<file path="src/rtl/nor_pipe_unit_if.sv">
// Operand/result handshake bundle for nor_pipe_unit.
// The master drives operands and y_ready; the slave (the unit) returns results.
interface nor_pipe_unit_if #(
   parameter int WIDTH = 8
);
   logic [WIDTH-1:0] a;
   logic [WIDTH-1:0] b;
   logic [1:0]       mode;
   logic             in_valid;
   logic             in_ready;
   logic [WIDTH-1:0] y;
   logic             y_valid;
   logic             y_ready;
   logic             y_zero;
   logic             y_ones;

   modport master (
      output a, b, mode, in_valid, y_ready,
      input  in_ready, y, y_valid, y_zero, y_ones
   );

   modport slave (
      input  a, b, mode, in_valid, y_ready,
      output in_ready, y, y_valid, y_zero, y_ones
   );
endinterface

</file>
<file path="src/rtl/nor_pipe_unit.sv">
// Two-stage valid/ready pipeline applying a NOR-family bitwise op, with
// registered zero/ones flags, a sticky OR accumulator and a transfer counter.
module nor_pipe_unit #(
   parameter int WIDTH = 8,
   parameter int CNT_W = 16
) (
   input  logic                 clk,
   input  logic                 rst,
   nor_pipe_unit_if.slave       bus,
   input  logic                 acc_clr,
   output logic [WIDTH-1:0]     acc,
   output logic [CNT_W-1:0]     txn_count
);
   typedef enum logic [1:0] {
      OP_NOR  = 2'b00,
      OP_OR   = 2'b01,
      OP_NAND = 2'b10,
      OP_AND  = 2'b11
   } op_e;

   logic             s1_valid;
   logic [WIDTH-1:0] a1;
   logic [WIDTH-1:0] b1;
   op_e              mode1;

   logic [WIDTH-1:0] y_q;
   logic             y_valid_q;
   logic             y_zero_q;
   logic             y_ones_q;

   logic             s2_free;
   logic             in_fire;
   logic             out_fire;
   logic             advance;
   logic [WIDTH-1:0] op_res;

   // Only in_ready depends combinationally on y_ready; all other outputs are registered.
   assign s2_free      = !y_valid_q || bus.y_ready;
   assign bus.in_ready = !s1_valid || s2_free;
   assign in_fire      = bus.in_valid && bus.in_ready;
   assign out_fire     = y_valid_q && bus.y_ready;
   assign advance      = s1_valid && s2_free;

   always_comb begin
      op_res = '0;
      case (mode1)
         OP_NOR:  op_res = ~(a1 | b1);
         OP_OR:   op_res = a1 | b1;
         OP_NAND: op_res = ~(a1 & b1);
         OP_AND:  op_res = a1 & b1;
         default: op_res = '0;
      endcase
   end

   always_ff @(posedge clk) begin
      if (rst) begin
         s1_valid  <= 1'b0;
         a1        <= '0;
         b1        <= '0;
         mode1     <= OP_NOR;
         y_q       <= '0;
         y_valid_q <= 1'b0;
         y_zero_q  <= 1'b0;
         y_ones_q  <= 1'b0;
         acc       <= '0;
         txn_count <= '0;
      end else begin
         if (in_fire) begin
            a1       <= bus.a;
            b1       <= bus.b;
            mode1    <= op_e'(bus.mode);
            s1_valid <= 1'b1;
         end else if (advance) begin
            s1_valid <= 1'b0;
         end

         // y and flags hold their last value after draining.
         if (advance) begin
            y_q       <= op_res;
            y_zero_q  <= (op_res == '0);
            y_ones_q  <= (op_res == '1);
            y_valid_q <= 1'b1;
         end else if (out_fire) begin
            y_valid_q <= 1'b0;
         end

         if (acc_clr && out_fire)
            acc <= y_q;
         else if (acc_clr)
            acc <= '0;
         else if (out_fire)
            acc <= acc | y_q;

         if (out_fire)
            txn_count <= txn_count + CNT_W'(1);
      end
   end

   assign bus.y       = y_q;
   assign bus.y_valid = y_valid_q;
   assign bus.y_zero  = y_zero_q;
   assign bus.y_ones  = y_ones_q;
endmodule
</file>
<file path="src/flat_wrapper.sv">
// flat-port wrapper written by rule: the top's interface ports become plain ports
module nor_pipe_unit_flat 
#(
   parameter int WIDTH = 8,
   parameter int CNT_W = 16
)
  (clk, rst, acc_clr, acc, txn_count, bus_a, bus_b, bus_mode, bus_in_valid, bus_y_ready, bus_in_ready, bus_y, bus_y_valid, bus_y_zero, bus_y_ones);
  nor_pipe_unit_if #(.WIDTH(WIDTH)) bus_i ();
  input  logic clk;
  input  logic rst;
  input  logic acc_clr;
  output logic [WIDTH-1:0] acc;
  output logic [CNT_W-1:0] txn_count;
  input wire logic [$bits(bus_i.a)-1:0] bus_a;
  input wire logic [$bits(bus_i.b)-1:0] bus_b;
  input wire logic [$bits(bus_i.mode)-1:0] bus_mode;
  input wire logic [$bits(bus_i.in_valid)-1:0] bus_in_valid;
  input wire logic [$bits(bus_i.y_ready)-1:0] bus_y_ready;
  output wire logic [$bits(bus_i.in_ready)-1:0] bus_in_ready;
  output wire logic [$bits(bus_i.y)-1:0] bus_y;
  output wire logic [$bits(bus_i.y_valid)-1:0] bus_y_valid;
  output wire logic [$bits(bus_i.y_zero)-1:0] bus_y_zero;
  output wire logic [$bits(bus_i.y_ones)-1:0] bus_y_ones;
  assign bus_i.a = bus_a;
  assign bus_i.b = bus_b;
  assign bus_i.mode = bus_mode;
  assign bus_i.in_valid = bus_in_valid;
  assign bus_i.y_ready = bus_y_ready;
  assign bus_in_ready = bus_i.in_ready;
  assign bus_y = bus_i.y;
  assign bus_y_valid = bus_i.y_valid;
  assign bus_y_zero = bus_i.y_zero;
  assign bus_y_ones = bus_i.y_ones;
  nor_pipe_unit #(.WIDTH(WIDTH), .CNT_W(CNT_W)) u_core (.clk(clk), .rst(rst), .bus(bus_i), .acc_clr(acc_clr), .acc(acc), .txn_count(txn_count));
endmodule
</file>
<file path="config.mk">
export PLATFORM = asap7
export DESIGN_NAME = nor_pipe_unit_flat
export DESIGN_NICKNAME = d
export VERILOG_FILES = /design/src/rtl/nor_pipe_unit_if.sv /design/src/rtl/nor_pipe_unit.sv /design/src/flat_wrapper.sv
export SDC_FILE = /design/constraint.sdc
export NUM_CORES = 1
export LEC_CHECK = 0
export BUFFER_PORTS_ARGS = -buffer_cell BUFx2_ASAP7_75t_R
export CORE_UTILIZATION = 40
export CORNER = WC
export DETAILED_ROUTE_END_ITERATION = 10
export SYNTH_ARGS = -nofsm -noshare
export SYNTH_HDL_FRONTEND = slang
export SYNTH_SLANG_ARGS = --single-unit
</file>
<file path="constraint.sdc">
# times in ps, capacitances in fF
create_clock -name clk -period 924 [get_ports clk]
set_clock_uncertainty 5 [all_clocks]
set_input_delay 0 -clock clk [delete_from_list [all_inputs] [get_ports clk]]
set_output_delay 0 -clock clk [all_outputs]
set_load 0.5 [all_outputs]
</file>
; ---- Word level (Yosys, flattened, before mapping)
; Index checks and enable logic that the tools add are counted.
[totals]
register_bits = 54
word_cells = 41
inputBits = 23
[classes]
n_addsub = 1
n_reduce_logical = 13
muxes = 8
n_bitwise = 5
n_eq_ne = 4
[ops]
columns = cell, count
row1 = one-hot mux 8 bit (4 select lines), 1
row2 = two-way mux 8 bit, 3
row3 = "adder 16 x 1 -> 16 bit, second input constant", 1
row4 = inverter 8 bit, 2
row5 = bitwise OR 8 bit, 2
row6 = bitwise AND 8 bit, 1
row7 = "== test 8 bit, second input constant", 1
row8 = zero test 8 bit, 1
row9 = "== test 2 bit, second input constant", 2
row10 = logical AND 1 bit, 4
row11 = two-way mux 1 bit, 4
row12 = nonzero test 2 bit, 2
row13 = nonzero test 3 bit, 1
row14 = "== test 2 x 1 -> 1 bit, second input constant", 1
row15 = zero test 1 bit, 2
row16 = zero test 2 bit, 1
row17 = logical OR 1 bit, 2

; ---- Longest topological paths before layout
; Gate-level depths: netlist of the first run.
[depth]
ltp_word = 5
mapped_depth = 7

; ---- Worst setup path after synthesis of the first run
; No wires, ideal clock.
[synth_timing]
path_type = reg2reg
start = reg u_core.txn_count[1]
end = reg u_core.txn_count[15]
t_arrival_ps = 405.9
setup_slack_ps = 483.9
required_ps = 889.9
stages_incl_launch_ff = 7
path_cell_list = DFFHQNx1 > OR3x1 > OR5x1 > BUFx3 > OR5x1 > OAI21x1 > AND3x2
[synth_via]
elab_chain_cells = 1
[synth_lines]
columns = element, line
row1 = start: declaration, nor_pipe_unit.sv:12  ; output logic [CNT_W-1:0] txn_count
row2 = start signal: assignment, nor_pipe_unit.sv:95  ; txn_count <= txn_count + CNT_W'(1);
row3 = adder 16 x 1 -> 16 bit, nor_pipe_unit.sv:95
; Every way passes these cells.
; A chain may end at the register's enable or synchronous reset.

; ---- Worst setup path after layout of the first run
; Ends and elaborated chain as after synthesis.

==> summary.md, run 1 <==
| Metric | Value |
|---|---|
| Worst relative slew slack | `0.245` |
| Min Tclk post-route | `476 ps` |
| Final worst-path cycle share | `0.515` |
| Post-synth top area share | `0.417` |
| Gpl congestion | `approximately 0.53` |
| Final Hold Fails | `0` |
| Simple-Gate Fraction of Synth Area | `0.209` |
| Worst-path clk slew | `72 ps` |
| Buf/Inv on CP | `0` |
| Worst Max-Slew Pin Slew | `241 ps` |
| Core Box Area | `91.3 sq um` |
| Synthesized Nets | `approximately 320` |
| Setup TNS | `0 ps` |
| Root buffer cell | `BUFx2` |
| Ant. Diodes | `0` |
| Largest family of logic cells by synthesized area | `simple AND/OR/NAND/NOR gates` |
| Fin Hold WS | `about 5.4 ps` |
| Starting Density | `0.413` |
| Worst vdd ir | `0.000997 V` |
| Clock sinks | `54` |
| H-tree Lvls | `2` |
| Wire length on M4 | `slightly above 50 um` |
| Critical Path, Cell by Cell | `OR3x1 > OR5x1 > OR5x1 > OAI21x1 > AND3x2` |
| Largest cells by area after synthesis | `DFFHQNx1 (42%), OA211x2 (7.7%), BUFx2 (7.2%)` |
| PnR worst setup slack | `around 450 ps` |
| CTS Buffer Depth | `2` |
| Avg Cell Area, Syn | `0.129 sq um` |
| Detailed Place HPWL | `between 400 and 500 um` |
| First-pass GRT wire length | `1080 um` |
| Worst-Skew Late Latency | `87 ps` |
| Cell family with most CP delay | `simple AND/OR/NAND/NOR gates` |
| Vias in the first global route | `approximately 2500` |
| Total GRT Usage | `0.0583` |
| Most frequent CP cell | `OR5x1` |
| Die area | `137 sq um` |
| Worst endpoint required time | `approximately 980 ps` |
| Worst-path fanout max | `8` |
| Cell count after synthesis | `between 200 and 300` |
| WS Path Type | `flop to flop` |
| XOR/XNOR Fraction of Synth Area | `0.0518` |
| Slowest cell delay on critical path | `approximately 110 ps` |
| M2 wire length | `282 um` |
| Worst Setup End Kind | `flop` |
| Arr. time, crit path | `534 ps` |
| Die H | `11.7 um` |
| Max Freq | `2100 MHz` |
| CTS tree | `built` |
| Compound-Gate Fraction of Synth Area | `0.175` |
| Register area share after synthesis | `0.417` |
| Area grow syn2layout | `23.9%` |
| CP max stage cell | `DFFHQNx1` |
| Max Cap Viol | `0` |
| # rows | `35` |
| Chip Width | `roughly 12 um` |
| Synth warnings | `1` |
| Post-synth cell types | `29` |
| Number of port buffers | `58` |
| Share of cells above drive strength 1 | `0.533` |
| Detail Route Antenna Nets | `0` |
| Outcome | `completed` |
| Pwr/cell area | `roughly 2300 nW/um^2` |
| Largest net degree at the start of global routing | `53` |
| Adder-cell share of the synthesized area | `0.0209` |
| # setup viols final | `0` |
| DRT Wirelength | `638 um` |
| Grt ovf | `0` |
| Synth Register Bits | `54` |
| Worst Hold Class | `input pin to flop` |
| Startpoint types | `flop` |
| I/O pin total | `between 50 and 60` |
| Pleak | `approximately 600 nW` |
| Unrepaired setup endpoints after global routing | `false` |
| Setup WS pre-CTS | `465 ps` |
| Drt pass-1 iters | `2` |
| Pins Over Slew Limit | `0` |
| DR WL/cell | `~1.4 um` |
| Layout Nets | `406` |
| CTS buffer count | `5` |
| # DRC | `0` |
| Vias | `around 2600` |
| WL M3 | `281 um` |
| DR iter-0 viols | `72` |
| Vias per inst | `5.76` |
| Mapped cell area | `37.7 sq um` |
| Cell taking the most area after synthesis | `DFFHQNx1` |
## layout by cell type (no fill, tap or decap), types with 2 or more instances in the layout
master and n:
OAI21x1 7, AND3x1 7, NAND2x1 30, AO211x2 2, OA211x2 25, XNOR2x2 10, AND3x2 3, NOR2x1 4
XNOR2x1 2, OR5x1 4, OA21x2 2, AND2x2 18, OR3x1 12, OAI22x1 8, AOI22x1 2, AO21x1 3
MAJx2 6, OR2x2 4, OR4x1 2, INVx1 40, DFFHQNx1 54, BUFx2 130
## sequential cells by signal, indices dropped and copies added (netlist names)
name and cells:
u_core.s1_valid 1, u_core.acc 8, u_core.bus.y 8, u_core.mode1 2, u_core.b1 8, u_core.bus.y_zero 1, u_core.txn_count 16, u_core.bus.y_valid 1
u_core.a1 8, u_core.bus.y_ones 1
## repair_timing
action                                 in CTS  in global routing
hold buffers                               65                  0
resized for setup                           0                  0
endpoints found under the hold margin      32                  0
setup buffers                               0                  0
## cells by family (layout without fill, tap and decap cells)
family	Yosys count	after routing
and+or+nand+nor	87	87
buffers and inverters	81	172
AOI/OAI and AO/OA	52	52
xor gates and xnor gates	12	12
DFF	54	54
adders and majority gates	6	6
## cell type report
cell class                      instances  area, sq um
Clock buffer                            7        0.875
Fill cell                             511         44.6
Inverter                               41         1.81
Multi-Input combinational cell        157         17.2
Sequential cell                        54         15.7
Tap cell                               70         2.04
Timing Repair Buffer                  124         9.04
## final timing paths
kind                            cells past startpoint              endpoint  slack [ps]                start
worst max-delay path                                5  u_core.txn_count[15]         448  u_core.txn_count[1]
worst min-delay path                                5    u_core.bus.y_valid           5          bus_y_ready
worst min register to register                      2         u_core.acc[6]          97      u_core.bus.y[6]
worst max register to register                      5  u_core.txn_count[15]         448  u_core.txn_count[1]
## metal layers
layer | share of wire | global-route usage | up-vias
M7 | 0 | 0 | -
M2 | 0.44 | 0.133 | 1376
M1 | - | - | 1114
M6 | 0 | 0 | 0
M4 | 0.080 | 0.0250 | 28
M3 | 0.44 | 0.110 | 90
M5 | 0.036 | 0.0183 | 0
## power by group
group	switching [mW]	internal, mW	total [mW]	leakage (nW)
Sequential	0.00249	0.0568	0.0594	144
Clock	0.0162	0.0137	0.0299	15.6
Combinational	0.00744	0.0113	0.0192	438
## synth_stat cells
master and instances:
OAI21x1 7, OR5x1 4, OR4x2 1, AO31x2 1
AND3x1 7, MAJx2 6, BUFx3 3, AND2x2 18
AOI21x1 1, XNOR2x1 2, AND4x1 1, XNOR2x2 10
OA21x2 2, DFFHQNx1 54, AO22x1 1, AND5x1 1
OR2x2 4, NOR2x1 4, OR4x1 2, BUFx2 37
AO21x1 3, OAI22x1 8, INVx1 41, OA211x2 25
AO211x2 2, AOI22x1 2, OR3x1 12, NAND2x1 30
AND3x2 3
## tightest hold or removal path: stages
cell	delay, ps
BUFx2	19
BUFx2	30
BUFx2	29
NOR2x1	16
OA21x2	36
## metrics by stage
| stage | instance area [sq um] | power, mW | utilization | cells |
|---|---|---|---|---|
| 2_1_floorplan | 37.7 | 0.0754 | - | 292 |
| 3_3_place_gp | 41.1 | 0.0768 | 0.450 | 381 |
| 3_5_place_dp | 41.1 | 0.0769 | 0.450 | 381 |
| 4_1_cts | 46.7 | 0.109 | 0.512 | 453 |
| 5_1_grt | 46.7 | 0.112 | 0.512 | 453 |
| 6_report | 46.7 | 0.108 | 0.512 | 453 |
No activity file was read; power rests on OpenSTA's default activity.
==> run 2: changes to the inputs <==
Settings changed: ABC_AREA set to 1.
Clock period 924 ps to 480 ps, I/O delays scaled along.
==> run 2 against run 1 <==
Cell area is 11% higher; sequential share of layout area shrank 3.4 points; utilization fell by 2.5 points; critical path type unchanged; critical endpoint is now u_core.bus.y_zero; largest power group unchanged.
==> summary.md, run 2 <==
| Metric | Value |
|---|---|
| Share of cells above drive strength 1 | `0.442 (-0.0904)` |
| Area grow syn2layout | `18.1%` |
| Core Box Area | `107 sq um (+17%)` |
| Most frequent cell after synthesis | `INVx1` |
| Die area | `156 sq um (+14%)` |
| Synth Register Bits | `54 (unchanged)` |
| Starting Density | `0.412 (-0.00101)` |
| Async set-reset flop share out of synthesis | `0 (unchanged)` |
| Die H | `12.5 um (+6.7%)` |
| Vias | `3039 (+17%)` |
| Register area share after synthesis | `0.357 (-0.0600)` |
| # resized after CTS | `0 (unchanged)` |
| Top_reg_cell synth | `DFFHQNx1` |
| Number of port buffers | `58 (unchanged)` |
| Vias per inst | `5.78 (+0.35%)` |
| Commonest cells in the netlist | `INVx1 (61), DFFHQNx1 (54), NOR2x1 (26), OAI21x1 (24), AND2x2 (22)` |
| Pwr/cell area | `3910 nW/um^2 (+69%)` |
| Setup TNS | `0 ps (unchanged)` |
| CTS Buffer Depth | `2 (unchanged)` |
| Worst Setup End Kind | `flop` |
| Max Freq | `2400 MHz (+14%)` |
| # DRC | `0 (unchanged)` |
| Largest cells by area after synthesis | `DFFHQNx1 (36%), OAI21x1 (6.4%), INVx1 (6.1%)` |
| DR iter-0 viols | `44 (-39%)` |
| Synthesized Nets | `389 (+23%)` |
| Post-CTS setup buffers | `0 (unchanged)` |
| Pins Over Slew Limit | `0 (unchanged)` |
| Max Cap Viol | `0 (unchanged)` |
| Largest net degree at the start of global routing | `43 (-19%)` |
| Post-synth top area share | `0.357 (-0.0600)` |
| Sw frac | `0.295 (+0.0540)` |
| Clock sinks | `54 (unchanged)` |
| Final Hold Fails | `0 (unchanged)` |
| Layout fillers | `584 (+14%)` |
| Root buffer cell | `BUFx2` |
| PnR worst setup slack | `62.6 ps (-385 ps)` |
| DRT Wirelength | `736 um (+15%)` |
| Total GRT Usage | `0.0624 (+0.00406)` |
| Gate power share | `0.223 (+0.046)` |
| Worst relative slew slack | `0.358 (+0.112)` |
| Worst-path clk slew | `74 ps (+2 ps)` |
| Cell Int Power | `0.143 mW (+75%)` |
| Worst Max-Slew Pin Slew | `206 ps (-35.9 ps)` |
| Fin area | `52.0 sq um (+11%)` |
| Chip Width | `12.5 um (+6.7%)` |
| Drt pass-1 iters | `2 (unchanged)` |
| I/O pin total | `59 (unchanged)` |
| Most common cell after layout, fill and taps aside | `BUFx2` |
| Mapped cell area | `44.0 sq um (+17%)` |
| Arr. time, crit path | `484 ps (-50 ps)` |
| Worst endpoint required time | `546 ps (-435 ps)` |
| # rows | `38 (+8.6%)` |
| Cell count after synthesis | `366 (+25%)` |
| Grt ovf | `0 (unchanged)` |
| WS Path Type | `flop to flop` |
| Detailed Place HPWL | `571 um (+30%)` |
| Final worst-path cycle share | `0.870 (+0.354)` |
| Worst-Skew Late Latency | `90 ps (+2 ps)` |
| H-tree Lvls | `2 (unchanged)` |
| CTS buffer count | `5 (unchanged)` |
| Outcome | `completed` |
| Worst-path fanout max | `5 (-3)` |
| Synth warnings | `1 (unchanged)` |
| Pleak | `629 nW (+5.3%)` |
| Clock power frac | `0.221 (-0.055)` |
| DR WL/cell | `1.40 um (-0.65%)` |
| Vias in the first global route | `3010 (+19%)` |
| Min Tclk post-route | `417 ps (-58.9 ps)` |
| Cell taking the most area after synthesis | `DFFHQNx1` |
| Worst vdd ir | `0.00127 V (+27%)` |
| Unrepaired setup endpoints after global routing | `false` |
| Gpl congestion | `0.495 (-5.8%)` |
| # setup viols final | `0 (unchanged)` |
| Biggest register | `u_core.txn_count` |
| Max FFs per register | `16 (unchanged)` |
| Worst Hold Class | `input pin to flop` |
| Most frequent cells in the layout | `BUFx2 (115), INVx1 (60), DFFHQNx1 (54), NOR2x1 (26), OAI21x1 (24)` |
| CTS tree | `built` |
| Post-synth cell types | `31 (+6.9%)` |
| Post-place instance area | `47.9 sq um (+16%)` |
| First-pass GRT wire length | `1280 um (+18%)` |
| Fin Hold WS | `10.3 ps (+4.99 ps)` |
| Detail Route Antenna Nets | `0 (unchanged)` |
| P_sw | `0.0600 mW (+130%)` |
| Startpoint types | `flop` |
| Ant. Diodes | `0 (unchanged)` |
| Layout Nets | `472 (+16%)` |
| Seq pwr share | `0.556 (+0.008)` |
| Setup WS pre-CTS | `81.5 ps (-383 ps)` |
| Avg Cell Area, Syn | `0.120 sq um (-6.8%)` |
[run 2: final cells by class]
type                    count  area [sq um]  share of cell area
flip-flops and latches     54          15.7               0.303
clock inverters             3         0.248             0.00477
inverters                  66          3.03              0.0583
clock buffers               5         0.365             0.00701
multi-input cells         212          22.4               0.430
well taps                  76          2.22              0.0426
repair buffers            110          8.02               0.154
[run 2: path summary, 6_finish.rpt]
check                                           from                   end  depth (start not counted)  slack (ps)
worst max-delay path                 u_core.mode1[1]     u_core.bus.y_zero                          9          63
worst min-delay path                    bus_in_valid       u_core.s1_valid                          5          10
worst max register to register       u_core.mode1[1]     u_core.bus.y_zero                          9          63
worst min register to register  u_core.txn_count[11]  u_core.txn_count[11]                          1          81
[run 2: repair_timing]
item	4_1_cts	5_1_grt
hold endpoints to repair	40	0
hold buffers	48	0
endpoints found under the setup margin	0	0
[run 2: stage by stage]
| step | util | instances | total power, mW |
|---|---|---|---|
| finish | 0.486 | 526 | 0.204 |
| detailed placement | 0.448 | 470 | 0.158 |
| global placement | 0.448 | 470 | 0.158 |
| floorplan | - | 366 | 0.154 |
| global route | 0.486 | 526 | 0.211 |
| CTS | 0.486 | 526 | 0.205 |
[run 2: kinds of logic after synthesis]
kind of cell    after synthesis  synth area share
simple gates                113             0.253
buf+inv                     100             0.134
compound gates               95             0.242
flops                        54             0.357
xor+xnor                      2           0.00728
fa+ha+maj                     2           0.00596
[run 2: power groups by stage]
| stage | clock, mW | sequential [mW] | combinational (mW) |
|---|---|---|---|
| finish | 0.0449 | 0.113 | 0.0454 |
| global route | 0.0493 | 0.114 | 0.0484 |
| CTS | 0.0461 | 0.113 | 0.0459 |
| detailed placement | 0 | 0.117 | 0.0410 |
| global placement | 0 | 0.117 | 0.0407 |
| floorplan | 0 | 0.117 | 0.0375 |
[run 2: layer usage]
metal	routed length [um]	share of wire	vias up	GRT usage
M7	0	0	-	0
M2	313	0.43	1568	0.137
M1	-	-	1330	-
M5	24	0.033	0	0.0200
M4	60	0.082	30	0.0225
M3	338	0.46	111	0.124
M6	0	0	0	0
[run 2: critical path, cell delays in order (launching register included)]
cell and delay, ps:
DFFHQNx1 130, BUFx2 65, AOI21x1 27, OAI21x1 18, NAND2x1 40, NAND2x1 24
NOR2x1 22, NAND3x1 18, AOI21x1 18, BUFx2 31
==> run 3: changes to the inputs <==
Settings changed: CORE_UTILIZATION 40 to 47, GPL_TIMING_DRIVEN set to 1, PLACE_DENSITY set to 0.7.
==> run 3 against run 2 <==
Wire length grew 1.4%; flip-flop and latch count is the same; setup slack gained 4.2 ps; global-route usage grew 0.76 points; power grew 16%; cell count shrank 1.1%; utilization grew 9.2 points; cell area grew 1.0%; clock power grew 70%; critical path depth is the same.
==> summary.md, run 3 (synthesized netlist as in run 2, its figures left out) <==
| Metric | Value |
|---|---|
| DRT Wirelength | `746 um (+1.4%)` |
| Layout Nets | `472 (unchanged)` |
| I/O pin total | `59 (unchanged)` |
| Worst-path clk slew | `76 ps (+2 ps)` |
| Arr. time, crit path | `479 ps (-4 ps)` |
| Vias | `3114 (+2.5%)` |
| CP startpoint | `u_core.mode1[1]` |
| Final Power | `0.235 mW (+16%)` |
| M2 wire length | `307 um (-1.9%)` |
| # DRC | `0 (unchanged)` |
| Final worst-path cycle share | `0.861 (-0.00874)` |
| # resized after CTS | `0 (unchanged)` |
| Pins Over Slew Limit | `0 (unchanged)` |
| Pwr/cell area | `4480 nW/um^2 (+14%)` |
| Detail Route Antenna Nets | `0 (unchanged)` |
| Max Cap Viol | `0 (unchanged)` |
| DR iter-0 viols | `62 (+41%)` |
| Post-CTS setup buffers | `0 (unchanged)` |
| Area of the multi-input gates | `22.4 sq um (unchanged)` |
| Area grow syn2layout | `19.3%` |
| Clock sinks | `54 (unchanged)` |
| Most frequent cells in the layout | `BUFx2 (114), INVx1 (60), DFFHQNx1 (54), NOR2x1 (26), OAI21x1 (24)` |
| Startpoint types | `flop` |
| DR WL/cell | `1.43 um (+2.5%)` |
| WS Path Type | `flop to flop` |
| Max Freq | `2420 MHz (+1.0%)` |
| Vias per inst | `5.99 (+3.7%)` |
| Core Box Area | `90.8 sq um (-15%)` |
| CTS buffer count | `5 (unchanged)` |
| Worst Max-Slew Pin Slew | `212 ps (+6.70 ps)` |
| CTS tree | `built` |
| # setup viols final | `0 (unchanged)` |
| Vias in the first global route | `3020 (+0.33%)` |
| Unrepaired setup endpoints after global routing | `false` |
| Starting Density | `0.485 (+0.0730)` |
| Die H | `11.7 um (-6.5%)` |
| Worst r2r src | `u_core.mode1[1]` |
| Final Hold Fails | `0 (unchanged)` |
| Worst Hold Class | `input pin to flop` |
| First-pass GRT wire length | `1290 um (+1.3%)` |
| Grt ovf | `0 (unchanged)` |
| Setup TNS | `0 ps (unchanged)` |
| Worst-Skew Late Latency | `91 ps (about the same)` |
| Biggest register | `u_core.txn_count` |
| Root buffer cell | `BUFx2` |
| Outcome | `completed` |
| Sequential cell area | `15.7 sq um (unchanged)` |
| Chip Width | `11.7 um (-6.5%)` |
| Min Tclk post-route | `413 ps (-4.19 ps)` |
| Number of port buffers | `58 (unchanged)` |
| # hold bufs at CTS | `49 (+2.1%)` |
| Worst endpoint required time | `546 ps (about the same)` |
| Share of cells above drive strength 1 | `0.442 (unchanged)` |
| Wire length on M4 | `60 um (unchanged)` |
| Hold_sp | `bus_in_valid` |
| Gpl congestion | `0.521 (+5.2%)` |
| Worst vdd ir | `0.00215 V (+69%)` |
| H-tree Lvls | `2 (unchanged)` |
| Die area | `136 sq um (-13%)` |
| # rows | `35 (-7.9%)` |
| Pleak | `646 nW (+2.7%)` |
| Largest net degree at the start of global routing | `43 (unchanged)` |
| Max FFs per register | `16 (unchanged)` |
| CTS Buffer Depth | `2 (unchanged)` |
| Total GRT Usage | `0.0700 (+0.00761)` |
| Worst Setup End Kind | `flop` |
| Ant. Diodes | `0 (unchanged)` |
| Worst relative slew slack | `0.337 (-0.0209)` |
| Most common cell after layout, fill and taps aside | `BUFx2` |
| Drt pass-1 iters | `4 (+2)` |
| Detailed Place HPWL | `541 um (-5.2%)` |
| WL M3 | `355 um (+5.0%)` |
| Worst-path fanout max | `6 (+1)` |
| Layout fillers | `468 (-20%)` |
[run 3: cell count changes in the layout (fill, tap and decap cells not counted)]
| cell | previous run | this run |
|---|---|---|
| BUFx24 | 0 | 2 |
| BUFx3 | 0 | 1 |
| INVx5 | 2 | 1 |
| BUFx2 | 115 | 114 |
| INVx3 | 3 | 2 |
[run 3: layout make-up]
| class | instances | area share |
|---|---|---|
| Clock buffer | 7 | 0.0236 |
| Clock inverter | 1 | 0.00139 |
| Inverter | 66 | 0.0577 |
| Multi-Input combinational cell | 212 | 0.426 |
| Sequential cell | 54 | 0.300 |
| Tap cell | 70 | 0.0388 |
| Timing Repair Buffer | 110 | 0.153 |
[run 3: report_power, final]
group / internal [mW] / switching, mW / total (mW)
registers: 0.109 / 0.00368 / 0.113
logic: 0.0224 / 0.0230 / 0.0458
clock network: 0.0420 / 0.0344 / 0.0764
total: 0.174 / 0.0610 / 0.235
[run 3: path summary, 6_finish.rpt]
path,cells after the start,endpoint,slack (ps)
worst max-delay path,9,u_core.bus.y_ones,67
worst min-delay path,5,u_core.s1_valid,9
worst max register to register,9,u_core.bus.y_ones,67
worst min register to register,1,u_core.txn_count[11],81
[run 3: metal layers]
metal	up-vias	GRT usage	part of all wire
M1	1330	-	-
M2	1631	0.155	0.41
M3	124	0.143	0.48
M4	29	0.0248	0.080
M5	0	0.0171	0.029
M6	0	0	0
M7	-	0	0
[run 3: through the flow]
step,area [sq um],hold slack [ps],worst slack [ps],cells,util
after floorplan,44.0,8.06,105,366,-
after global placement,47.7,40.7,89.6,463,0.525
after detailed placement,47.7,40.9,84.7,463,0.525
after CTS,52.5,8.34,64.0,520,0.578
after global routing,52.5,5.14,48.7,520,0.578
final,52.5,8.57,66.8,520,0.578
[run 3: critical path, cell delays in order, from the launching register on]
cell and delay, ps:
DFFHQNx1 124, BUFx2 65, AOI21x1 27, OAI21x1 18
NAND2x1 35, NAND2x1 27, NOR2x1 27, NAND3x1 17
AOI21x1 18, BUFx2 31
